<file path="src/rtl/inv_mix_columns.sv">
// AES InvMixColumns stage: four independent column multipliers feeding one
// register stage with a valid flag, for use inside a clocked decryption round.

// One 32-bit column times the inverse MixColumns matrix over GF(2^8).
module inv_mix_column (
  input  logic [31:0] col,
  output logic [31:0] result
);

  logic [3:0][7:0] s;
  logic [3:0][7:0] x2;
  logic [3:0][7:0] x4;
  logic [3:0][7:0] x8;
  logic [3:0][7:0] m9;
  logic [3:0][7:0] mb;
  logic [3:0][7:0] md;
  logic [3:0][7:0] me;

  // Multiply by x modulo x^8+x^4+x^3+x+1.
  function automatic logic [7:0] xtime(input logic [7:0] b);
    return {b[6:0], 1'b0} ^ (b[7] ? 8'h1b : 8'h00);
  endfunction

  // s[0] is the most significant byte of the column.
  always_comb begin
    s  = '0;
    x2 = '0;
    x4 = '0;
    x8 = '0;
    m9 = '0;
    mb = '0;
    md = '0;
    me = '0;
    for (int i = 0; i < 4; i++) begin
      s[i]  = col[31-8*i -: 8];
      x2[i] = xtime(s[i]);
      x4[i] = xtime(x2[i]);
      x8[i] = xtime(x4[i]);
      m9[i] = x8[i] ^ s[i];
      mb[i] = x8[i] ^ x2[i] ^ s[i];
      md[i] = x8[i] ^ x4[i] ^ s[i];
      me[i] = x8[i] ^ x4[i] ^ x2[i];
    end
  end

  assign result = {me[0] ^ mb[1] ^ md[2] ^ m9[3],
                   m9[0] ^ me[1] ^ mb[2] ^ md[3],
                   md[0] ^ m9[1] ^ me[2] ^ mb[3],
                   mb[0] ^ md[1] ^ m9[2] ^ me[3]};

endmodule

module inv_mix_columns (
  input  logic         clk,
  input  logic         rst_n,
  input  logic         in_valid,
  input  logic [127:0] state,
  output logic         out_valid,
  output logic [127:0] result_state
);

  logic [127:0] mixed;

  genvar c;
  generate
    for (c = 0; c < 4; c++) begin : g_col
      inv_mix_column u_col (
        .col    (state[127-32*c -: 32]),
        .result (mixed[127-32*c -: 32])
      );
    end
  endgenerate

  // The data register only loads on valid input, so idle-cycle garbage on
  // state never reaches result_state.
  always_ff @(posedge clk or negedge rst_n) begin
    if (!rst_n) begin
      result_state <= '0;
      out_valid    <= 1'b0;
    end else begin
      out_valid <= in_valid;
      if (in_valid) begin
        result_state <= mixed;
      end
    end
  end

endmodule

</file>
<file path="config.mk">
export PLATFORM = ihp-sg13g2
export DESIGN_NAME = inv_mix_columns
export DESIGN_NICKNAME = d
export VERILOG_FILES = /design/src/rtl/inv_mix_columns.sv
export SDC_FILE = /design/constraint.sdc
export NUM_CORES = 1
export LEC_CHECK = 0
export BUFFER_PORTS_ARGS = -buffer_cell sg13g2_buf_2
export CAP_MARGIN = 30
export CORE_ASPECT_RATIO = 0.5
export CORE_MARGIN = 30
export CORE_UTILIZATION = 45
export CTS_BUF_LIST = sg13g2_buf_8 sg13g2_buf_16
export DETAILED_ROUTE_END_ITERATION = 6
export GPL_ROUTABILITY_DRIVEN = 0
export GPL_TIMING_DRIVEN = 0
export PLACE_DENSITY = 0.67
export SYNTH_ARGS = -nofsm -noshare
export SYNTH_HDL_FRONTEND = slang
export SYNTH_SLANG_ARGS = --single-unit
</file>
<file path="constraint.sdc">
create_clock -name clk -period 2.5 [get_ports clk]
set_input_delay 0.125 -clock clk [delete_from_list [all_inputs] [get_ports clk]]
set_output_delay 0.125 -clock clk [all_outputs]
set_load 0.02 [all_outputs]
</file>
After elaboration in Yosys (flattened, before gate mapping)
Index checks and enable logic that the tools add are counted.
Cells by class
  $add $sub $neg: 0
  multiply operators: 0
  div/mod/pow operators: 0
  order comparisons: 0
  equality and inequality tests: 0
  shifts and indexed selects: 0
  muxes and demuxes: 48
  bitwise gates (word level): 192
  reductions and logical operators: 0
Operator list (count)
  bitwise XOR 8 bit: 192
  2-to-1 mux 5 bit: 48
Storage, ports and cells
  bits in registers: 129
  latch bits: 0
  bits in writable memories: 0
  ROM bits: 0
  output and inout bits: 129
  memories: 0

Longest topological paths before layout
Gate-level depths: netlist (run 1).
  word-level depth: 11
  depth in mapped cells: 9
  depth with buffers taken out: 7

Cells and area by module
Synthesis (run 1) repeated with hierarchy kept, for this count alone.
Unflattened totals
  cells, all modules: 1151
  area, all modules: 21912.5 um2
By module, submodules not included
  inv_mix_column: times used 4, cells each 220, area each 3164.3 um2, seq. area each 0.0 um2
  inv_mix_columns: times used 1, cells each 271, area each 9255.3 um2, seq. area each 6319.6 um2

Worst setup path before layout (run 1)
No wires, ideal clock.
  path type: input-to-reg
  start: input state[61]
  end: register result_state[43]
  library setup time: 118 ps
  arrival time: 1226 ps
  data required time: 2382 ps
  slack: 1156 ps
  stages on the path: 8
  buffers on the path: 1
  cell sequence: buf_2 > xnor2_1 > xnor2_1 > xnor2_1 > xnor2_1 > xnor2_1 > xnor2_1 > mux2_1
Between the ends
  word-level cells in the longest chain between the ends: 9
Ends and longest elaborated chain
  start: declaration: line 57  | input logic [127:0] state,
  bitwise XOR 8 bit (2 in a row): line 21  | return {b[6:0], 1'b0} ^ (b[7] ? 8'h1b : 8'h00);
  2-to-1 mux 5 bit: line 21
  bitwise XOR 8 bit: line 21
  bitwise XOR 8 bit (2 in a row): line 41  | md[i] = x8[i] ^ x4[i] ^ s[i];
  bitwise XOR 8 bit (3 in a row): line 48  | md[0] ^ m9[1] ^ me[2] ^ mb[3],
  end signal: assignment: line 83  | result_state <= mixed;
  end: declaration: line 59  | output logic [127:0] result_state
Every way passes these cells.
A chain may end at the register's enable or synchronous reset.

Worst setup path in the final report (run 1)
  start: input in_valid
  end: register result_state[54]
RTL lines
  start: declaration: line 56  | input logic in_valid,
No word-level cell between the ends.

==> results.sh, run 1 <==
export IMPL_status="complete, but fails checks"
export IMPL_violations="max-fanout violations"
export IMPL_fmax_ghz=0.6709
export IMPL_die_w_um=371.0
export IMPL_yosys_warnings=1
export IMPL_rsz0062_at_grt="false"
export IMPL_wl_per_cell_um=35.76
export IMPL_via_count=8477
export IMPL_core_um2=48130
export IMPL_power_density_nw_per_um2=531.5
export IMPL_avgViaCountPerCell=5.732
export IMPL_cts_buffers=49
export IMPL_place_hpwl_mm=44.24
export IMPL_fp_row_count=41
export IMPL_hp_class="input pin to flop"
export IMPL_nets=1611
export IMPL_holdWs_ns=0.1957
export IMPL_grt_pass1_vias=9426
export IMPL_synth_cells=1220
export IMPL_setup_viol_count_final=0
export IMPL_cts_root_buffer="buf_16"
export IMPL_cts_buffer_depth=3
export IMPL_start_util_pct=45.21
export IMPL_drv_fanout=1
export IMPL_synth_seq_cells=129
export IMPL_crit_chain="dlygate4sd3_1, buf_2, buf_1, buf_1, buf_1, buf_1, mux2_1"
export IMPL_skew_ns=0
export IMPL_drt_total_wl_mm=52.89
export IMPL_port_buffers=171
export IMPL_hold_viol=0
export IMPL_drive_gt1_share_pct=17.11
export IMPL_clock_latency_ns=0.29
export IMPL_antenna_cells=0
export IMPL_slew_violations=0
export IMPL_cts_tree="done"
export IMPL_seq_area_frac_synth_pct=29.04
export IMPL_peakVddDrop_uv=4010
export IMPL_drtAntennaViolNets=0
export IMPL_synth_area_per_cell_um2=17.83
export IMPL_tap_cells=0
export IMPL_area_growth_syn_to_layout_pct=18.68
export IMPL_synth_cell_type_count=10
export IMPL_fin_crit_ns=1.491
export IMPL_critPathRequiredTime_ns=2.66
export IMPL_cpPeakStageDelay_ns=0.34
export IMPL_crit_slowest_cell="dlygate4sd3_1"
export IMPL_power_leakage_nw=1591
export IMPL_worst_path_buf_inv=6
export IMPL_ios=260
export IMPL_synth_area_leaders="xnor2_1 51%, dfrbpq_1 29%, mux2_1 10%"
export IMPL_crit_type="input pin to flop"
export IMPL_grt_ovfl_total=0
export IMPL_multiInputGateArea_um2=14560
export IMPL_grt_pass1_wl_mm=75.67
export IMPL_layout_cells_most_common="xnor2_1"
export IMPL_relSlewSlack_pct=85.64
export IMPL_path_delay_family="buffers and inverters"
export IMPL_drc=0
export IMPL_dr_pass1_iters=5
export IMPL_final_cell_mix="769 x xnor2_1, 201 x buf_2, 129 x dfrbpq_1"
export IMPL_grt_antenna_before_repair=0
export IMPL_ff_latch_area_um2=6320
export IMPL_path_clk_slew_ns=0.02
export IMPL_h_tree_depth=5
export IMPL_maxCapViolCount=0
export IMPL_worst_pin_slew_ns=0.3600
export IMPL_crit_path_end_kind="flop"
export IMPL_path_common_cell="buf_1"
export IMPL_synth_fp_nets=1351
export IMPL_n_fill_cell=2663
export IMPL_cp_max_fo=8
export IMPL_grt_max_degree=17
export IMPL_cts_resized_gates=0
export IMPL_critical_path_startpoint_type="input pin"
export IMPL_gr_usage_all_layers_pct=8.576
export IMPL_die_h_um=215.5
export IMPL_yosys_area_top_type_share_pct=51.30
export IMPL_fin_setup_tns_ns=0
export IMPL_die_area_um2=79940
export IMPL_period_share_pct=59.62
export IMPL_drtIter0Drc=317
export IMPL_cp_data_arrival_time_ns=1.65
export IMPL_cts_sinks=129
export IMPL_syn_area_um2=21760
export IMPL_yosysTopAreaCell="xnor2_1"
## synth_stat cells
cell / instances
xor2_1: 75
o21ai_1: 8
buf_2: 30
buf_1: 77
xnor2_1: 769
inv_1: 1
dfrbpq_1: 129
mux2_1: 120
buf_4: 3
nand2_1: 8
## layout make-up
cell class / instances / share of cell area, %
multi-input combinational: 980 / 56.38
sequential: 129 / 24.47
clock buffer: 49 / 8.607
timing repair buffer: 209 / 7.111
buffer: 110 / 3.387
clock inverter: 1 / 0.02108
inverter: 1 / 0.02108
## flip-flops by register name (all words and copies together) (netlist names)
name          cells
out_valid         1
result_state    128
## cell families (layout without fill, tap and decap cells)
group | after synthesis | count (layout) | synth area share (%)
AO/OA/AOI/OAI | 8 | 8 | 0.3336
XOR/XNOR | 844 | 844 | 56.30
buffers and inverters | 111 | 370 | 4.044
flip-flops | 129 | 129 | 29.04
multiplexers | 120 | 120 | 10.01
AND/OR/NAND/NOR | 8 | 8 | 0.2668
## layer usage
layer	vias to the layer above	part of all wire (%)	wire (um)	GRT usage, %
Metal1	4380	-	-	-
Metal2	3980	60	31940	23.22
Metal3	117	38	20160	12.32
Metal5	-	0	0	0
Metal4	0	1.5	786	0
## report_power, final
group	switching, W	internal (W)
Clock	0.000970	0.00283
Sequential	0.000341	0.00426
Combinational	0.00278	0.00254
## worst paths after layout
| path | from | slack [ns] | depth (start not counted) | to |
|---|---|---|---|---|
| worst min register to register | result_state[49] | 0.28 | 2 | result_state[49] |
| worst max-delay path | in_valid | 1.01 | 7 | result_state[54] |
| max in group asynchronous | rst_n | 1.41 | 5 | result_state[71] |
| worst min-delay path | state[121] | 0.20 | 3 | result_state[122] |
| worst max register to register | result_state[36] | 2.05 | 1 | result_state[36] |
| min in group asynchronous | rst_n | 0.26 | 2 | result_state[74] |
## timing repair
item	4_1_cts	5_1_grt
hold buffers	1	0
endpoints found under the hold margin	1	0
setup buffers	0	0
## through the flow
| stage | power [W] | utilization, % | area [um2] | setup slack, ns | std cells |
|---|---|---|---|---|---|
| final | 0.01372 | 53.65 | 25820 | 1.009 | 1479 |
| after global routing | 0.01441 | 53.65 | 25820 | 0.8970 | 1479 |
| after CTS | 0.01385 | 53.65 | 25820 | 1.004 | 1479 |
| after detailed placement | 0.009973 | 48.99 | 23580 | 0.7974 | 1428 |
| after global placement | 0.009916 | 48.43 | 23310 | 0.4697 | 1391 |
| after floorplan | 0.008230 | - | 21760 | 1.156 | 1220 |
Power figures use the tool's default switching activity.
==> run 2, diff against run 1 <==
==> constraint.sdc (replaced) <==
create_clock -name clk -period 1.4 [get_ports clk]
set_input_delay 0.07 -clock clk [delete_from_list [all_inputs] [get_ports clk]]
set_output_delay 0.07 -clock clk [all_outputs]
set_load 0.02 [all_outputs]
==> results.sh, run 2 (synthesis results as in run 1) <==
export IMPL_nets=1612
export IMPL_layout_cells_most_common="xnor2_1"
export IMPL_drtAntennaViolNets=0
export IMPL_slew_violations=0
export IMPL_status="complete, but fails checks"
export IMPL_grt_max_degree=17
export IMPL_die_area_um2=79940
export IMPL_h_tree_depth=5
export IMPL_peakVddDrop_uv=7170
export IMPL_clock_latency_ns=0.29
export IMPL_fin_cells=1480
export IMPL_place_hpwl_mm=44.24
export IMPL_p_seq_share_pct=33.5
export IMPL_via_count=8494
export IMPL_area_growth_syn_to_layout_pct=18.72
export IMPL_skew_ns=0
export IMPL_drtIter0Drc=357
export IMPL_violations="max-fanout violations"
export IMPL_crit_type="input pin to flop"
export IMPL_clkPwrFrac_pct=27.7
export IMPL_cts_buffer_depth=3
export IMPL_placed_cells=1428
export IMPL_final_cell_mix="769 x xnor2_1, 202 x buf_2, 129 x dfrbpq_1"
export IMPL_die_h_um=215.5
export IMPL_cts_resized_gates=0
export IMPL_grt_ovfl_total=0
export IMPL_relSlewSlack_pct=84.38
export IMPL_cp_data_arrival_time_ns=1.52
export IMPL_largest_reg_flops=128
export IMPL_switching_share_pct=29.80
export IMPL_drive_gt1_share_pct=17.16
export IMPL_start_util_pct=45.21
export IMPL_hp_class="input pin to flop"
export IMPL_cts_tree="done"
export IMPL_port_buffers=171
export IMPL_cts_buffers=49
export IMPL_core_um2=48130
export IMPL_period_share_pct=96.48
export IMPL_wl_per_cell_um=35.81
export IMPL_drt_total_wl_mm=52.99
export IMPL_die_w_um=371.0
export IMPL_largestRegisters="result_state (128), out_valid (1)"
export IMPL_cts_sinks=129
export IMPL_grt_pass1_wl_mm=75.67
export IMPL_critPathRequiredTime_ns=1.57
export IMPL_grt_antenna_before_repair=0
export IMPL_p_switching_w=0.007304
export IMPL_cts_root_buffer="buf_16"
export IMPL_avgViaCountPerCell=5.739
export IMPL_path_clk_slew_ns=0.02
export IMPL_n_fill_cell=2663
export IMPL_power_leakage_nw=1591
export IMPL_fmax_ghz=0.7404
export IMPL_setup_viol_count_final=0
export IMPL_largest_register="result_state"
export IMPL_power_density_nw_per_um2=948.8
export IMPL_drv_fanout=1
export IMPL_fin_crit_ns=1.351
export IMPL_fp_row_count=41
export IMPL_tap_cells=0
export IMPL_fin_util_pct=53.67
export IMPL_rsz0062_at_grt="false"
export IMPL_crit_path_end_kind="flop"
export IMPL_worst_pin_slew_ns=0.3916
export IMPL_reg2reg_setup_slack_ns=0.95
export IMPL_p_comb_share_pct=38.8
export IMPL_hold_viol=0
export IMPL_ios=260
export IMPL_dr_pass1_iters=4
export IMPL_gr_usage_all_layers_pct=8.576
export IMPL_antenna_cells=0
export IMPL_cp_max_fo=8
export IMPL_maxCapViolCount=0
export IMPL_grt_pass1_vias=9423
export IMPL_drc=0
export IMPL_p_int_w=0.01720
export IMPL_critical_path_startpoint_type="input pin"
-- run 2: cell types whose count changed in the layout (fill, tap and decap cells not counted), sizes merged --
cell  before  now
buf      367  368
-- run 2: what timing repair did --
item / in CTS / in global routing
setup buffers: 0 / 1
hold buffers: 1 / 0
setup endpoints to repair: 0 / 2
endpoints found under the hold margin: 1 / 0
-- run 2: cell type report --
| cell class | count | area [um2] | share of cell area [%] |
|---|---|---|---|
| clock buffers | 49 | 2223 | 8.604 |
| repair buffers | 210 | 1845 | 7.143 |
| multi-input cells | 980 | 14560 | 56.36 |
| clock inverters | 1 | 5.443 | 0.02107 |
| inverters | 1 | 5.443 | 0.02107 |
| plain buffers | 110 | 874.5 | 3.386 |
| flip-flops and latches | 129 | 6320 | 24.46 |
-- run 2: path summary, 6_finish.rpt --
path                              startpoint                 to  cells after the start
max                                state[95]   result_state[91]                      9
min                               state[121]  result_state[122]                      3
max reg2reg                result_state[111]  result_state[111]                      1
min reg2reg                 result_state[49]   result_state[49]                      2
max in group asynchronous              rst_n   result_state[71]                      5
min in group asynchronous              rst_n   result_state[74]                      2
-- run 2: power groups by stage --
stage | Sequential [W] | Clock, W | Combinational (W)
after floorplan | 0.00916 | 0 | 0.00554
final | 0.00821 | 0.00680 | 0.00950
after CTS | 0.00824 | 0.00686 | 0.00964
after detailed placement | 0.00826 | 0 | 0.00955
after global placement | 0.00823 | 0 | 0.00948
after global routing | 0.00837 | 0.00705 | 0.0103
-- run 2: worst max-delay path, cell delays in order --
cell     delay, ns
buf_2         0.07
buf_1         0.24
xnor2_1       0.28
xnor2_1       0.19
xnor2_1       0.13
xnor2_1       0.12
xnor2_1       0.15
xnor2_1       0.14
mux2_1        0.11
-- run 2: routing by layer --
metal,global-route usage [%],wire (um)
Metal4,0,971
Metal2,23.23,31810
Metal3,12.32,20210
Metal5,0,0
-- run 2: metrics by stage --
stage                     total power (W)  setup slack, ns  hold slack [ns]  TNS [ns]  cell area [um2]
after CTS                         0.02473          0.06828           0.1084         0            25820
after detailed placement          0.01781          -0.2476           0.1684    -5.096            23580
final                             0.02451          0.04933           0.1413         0            25830
after global placement            0.01771          -0.5753           0.1682    -68.72            23310
after floorplan                   0.01470           0.1106           0.1022         0            21760
after global routing              0.02573          0.01656           0.1204         0            25830
==> run 3, diff against run 2 <==
--- a/config.mk
+++ b/config.mk
@@ -14,7 +14,7 @@
 export DETAILED_ROUTE_END_ITERATION = 6
 export GPL_ROUTABILITY_DRIVEN = 0
 export GPL_TIMING_DRIVEN = 0
-export PLACE_DENSITY = 0.67
+export PLACE_DENSITY = 0.64
 export SYNTH_ARGS = -nofsm -noshare
 export SYNTH_HDL_FRONTEND = slang
 export SYNTH_SLANG_ARGS = --single-unit
==> constraint.sdc (replaced) <==
create_clock -name clk -period 1.35 [get_ports clk]
set_input_delay 0.0675 -clock clk [delete_from_list [all_inputs] [get_ports clk]]
set_output_delay 0.0675 -clock clk [all_outputs]
set_load 0.02 [all_outputs]
==> results.sh, run 3 (synthesis results as in run 1) <==
export IMPL_status="complete, but fails checks"
export IMPL_violations="max-fanout violations"
export IMPL_path_clk_slew_ns=0.02
export IMPL_p_switching_w=0.007571
export IMPL_wl_metal2_mm=31.90
export IMPL_grt_antenna_before_repair=0
export IMPL_largest_reg_flops=128
export IMPL_crit_path_end_kind="flop"
export IMPL_p_comb_share_pct=38.6
export IMPL_cpPeakStageDelay_ns=0.28
export IMPL_n_fill_cell=2665
export IMPL_start_util_pct=45.21
export IMPL_clock_latency_ns=0.29
export IMPL_largestRegisters="result_state (128), out_valid (1)"
export IMPL_p_int_w=0.01786
export IMPL_reg2reg_depth=2
export IMPL_grt_max_degree=17
export IMPL_area_growth_syn_to_layout_pct=19.05
export IMPL_wl_metal4_mm=1.028
export IMPL_cts_sinks=129
export IMPL_critical_path_startpoint_type="input pin"
export IMPL_drive_gt1_share_pct=17.05
export IMPL_wl_per_cell_um=35.84
export IMPL_p_seq_share_pct=33.5
export IMPL_cts_tree="done"
export IMPL_period_share_pct=95.94
export IMPL_skew_ns=0
export IMPL_maxCapViolCount=0
export IMPL_largest_register="result_state"
export IMPL_gr_usage_all_layers_pct=8.621
export IMPL_crit_chain="buf_2, xnor2_1, xnor2_1, buf_1, xnor2_1, xnor2_1, xnor2_1, xnor2_1, mux2_1"
export IMPL_place_hpwl_mm=44.51
export IMPL_place_area_um2=23570
export IMPL_path_delay_family="XOR/XNOR gates"
export IMPL_port_buffers=171
export IMPL_fin_setup_tns_ns=0
export IMPL_cts_buffer_depth=3
export IMPL_critPathRequiredTime_ns=1.53
export IMPL_worst_pin_slew_ns=0.3614
export IMPL_tap_cells=0
export IMPL_relSlewSlack_pct=85.59
export IMPL_r2r_start="result_state[49]"
export IMPL_drtIter0Drc=358
export IMPL_layout_cells_most_common="xnor2_1"
export IMPL_grt_pass1_wl_mm=76.20
export IMPL_slew_violations=0
export IMPL_cts_buffers=49
export IMPL_nets=1622
export IMPL_avgViaCountPerCell=5.731
export IMPL_power_density_nw_per_um2=981.6
export IMPL_cp_data_arrival_time_ns=1.47
export IMPL_grt_ovfl_total=0
export IMPL_hold_viol=0
export IMPL_hold_depth=3
export IMPL_final_cell_mix="769 x xnor2_1, 202 x buf_2, 129 x dfrbpq_1"
export IMPL_cts_resized_gates=0
export IMPL_finalInstanceArea_um2=25900
export IMPL_fin_util_pct=53.82
export IMPL_ios=260
export IMPL_peakVddDrop_uv=8141
export IMPL_power_leakage_nw=1584
export IMPL_fp_row_count=41
export IMPL_die_h_um=215.5
export IMPL_fmax_ghz=0.7721
export IMPL_worst_path_buf_inv=2
export IMPL_drtAntennaViolNets=0
export IMPL_grt_pass1_vias=9620
export IMPL_ff_latch_area_um2=6320
export IMPL_reg2reg_setup_slack_ns=0.90
export IMPL_rr_endpoint="result_state[49]"
export IMPL_drc=0
export IMPL_switching_share_pct=29.77
export IMPL_die_w_um=371.0
export IMPL_clkPwrFrac_pct=27.9
export IMPL_cts_root_buffer="buf_16"
export IMPL_crit_type="input pin to flop"
export IMPL_drv_fanout=1
export IMPL_antenna_cells=0
export IMPL_crit_slowest_cell="xnor2_1"
export IMPL_die_area_um2=79940
export IMPL_holdWs_ns=0.1281
export IMPL_core_um2=48130
export IMPL_path_common_cell="xnor2_1"
export IMPL_setup_viol_count_final=0
export IMPL_hp_class="input pin to flop"
export IMPL_via_count=8539
export IMPL_multiInputGateArea_um2=14560
export IMPL_dr_pass1_iters=4
export IMPL_whs_endpoint="result_state[122]"
export IMPL_wl_metal3_mm=20.48
export IMPL_h_tree_depth=5
export IMPL_drt_total_wl_mm=53.41
export IMPL_cp_max_fo=4
export IMPL_min_from="state[121]"
export IMPL_fin_crit_ns=1.295
export IMPL_finalPower_w=0.02543
## run 3: area by class of cell
class,instances,share of cell area (%)
Inverter,1,0.02101
Clock buffer,49,8.580
Buffer,110,3.376
Sequential cell,129,24.40
Timing Repair Buffer,220,7.404
Clock inverter,1,0.02101
Multi-Input combinational cell,980,56.20
## run 3: repair_timing
item                       in CTS  in global routing
setup endpoints to repair       1                  7
hold buffers                    1                  0
gates cloned                    0                  0
pin swaps                       1                  6
hold endpoints to repair        1                  0
setup buffers                   1                 11
## run 3: power by group through the flow
stage / sequential [W] / combinational, W / clock, W
floorplan: 0.00950 / 0.00574 / 0
global placement: 0.00855 / 0.00982 / 0
detailed placement: 0.00857 / 0.00989 / 0
CTS: 0.00856 / 0.00996 / 0.00716
global route: 0.00870 / 0.0107 / 0.00735
finish: 0.00853 / 0.00981 / 0.00709
## run 3: layer usage
metal / vias up / part of all wire, % / track usage, %
Metal1: 4397 / - / -
Metal2: 4025 / 60 / 23.22
Metal3: 117 / 38 / 12.40
Metal4: 0 / 1.9 / 0.1134
Metal5: - / 0 / 0
## run 3: worst max-delay path by stage
stage	depth (start not counted)	slack, ns	from	to
final	9	0.05	state[37]	result_state[35]
after global routing	7	-0.002	state[55]	result_state[62]
after CTS	7	0.04	state[63]	result_state[46]
after detailed placement	9	-0.35	state[95]	result_state[91]
after global placement	1	-0.65	rst_n	result_state[14]
after floorplan	8	0.06	state[61]	result_state[43]
## run 3: stage by stage
step,std cells,setup slack (ns)
floorplan,1220,0.06311
global placement,1391,-0.6526
detailed placement,1427,-0.3453
CTS,1479,0.03724
global route,1490,-0.002455
finish,1490,0.05484
## run 3: worst min-delay path, cell delays in order
cell and delay (ns):
buf_1 0.11, xnor2_1 0.09, mux2_1 0.11
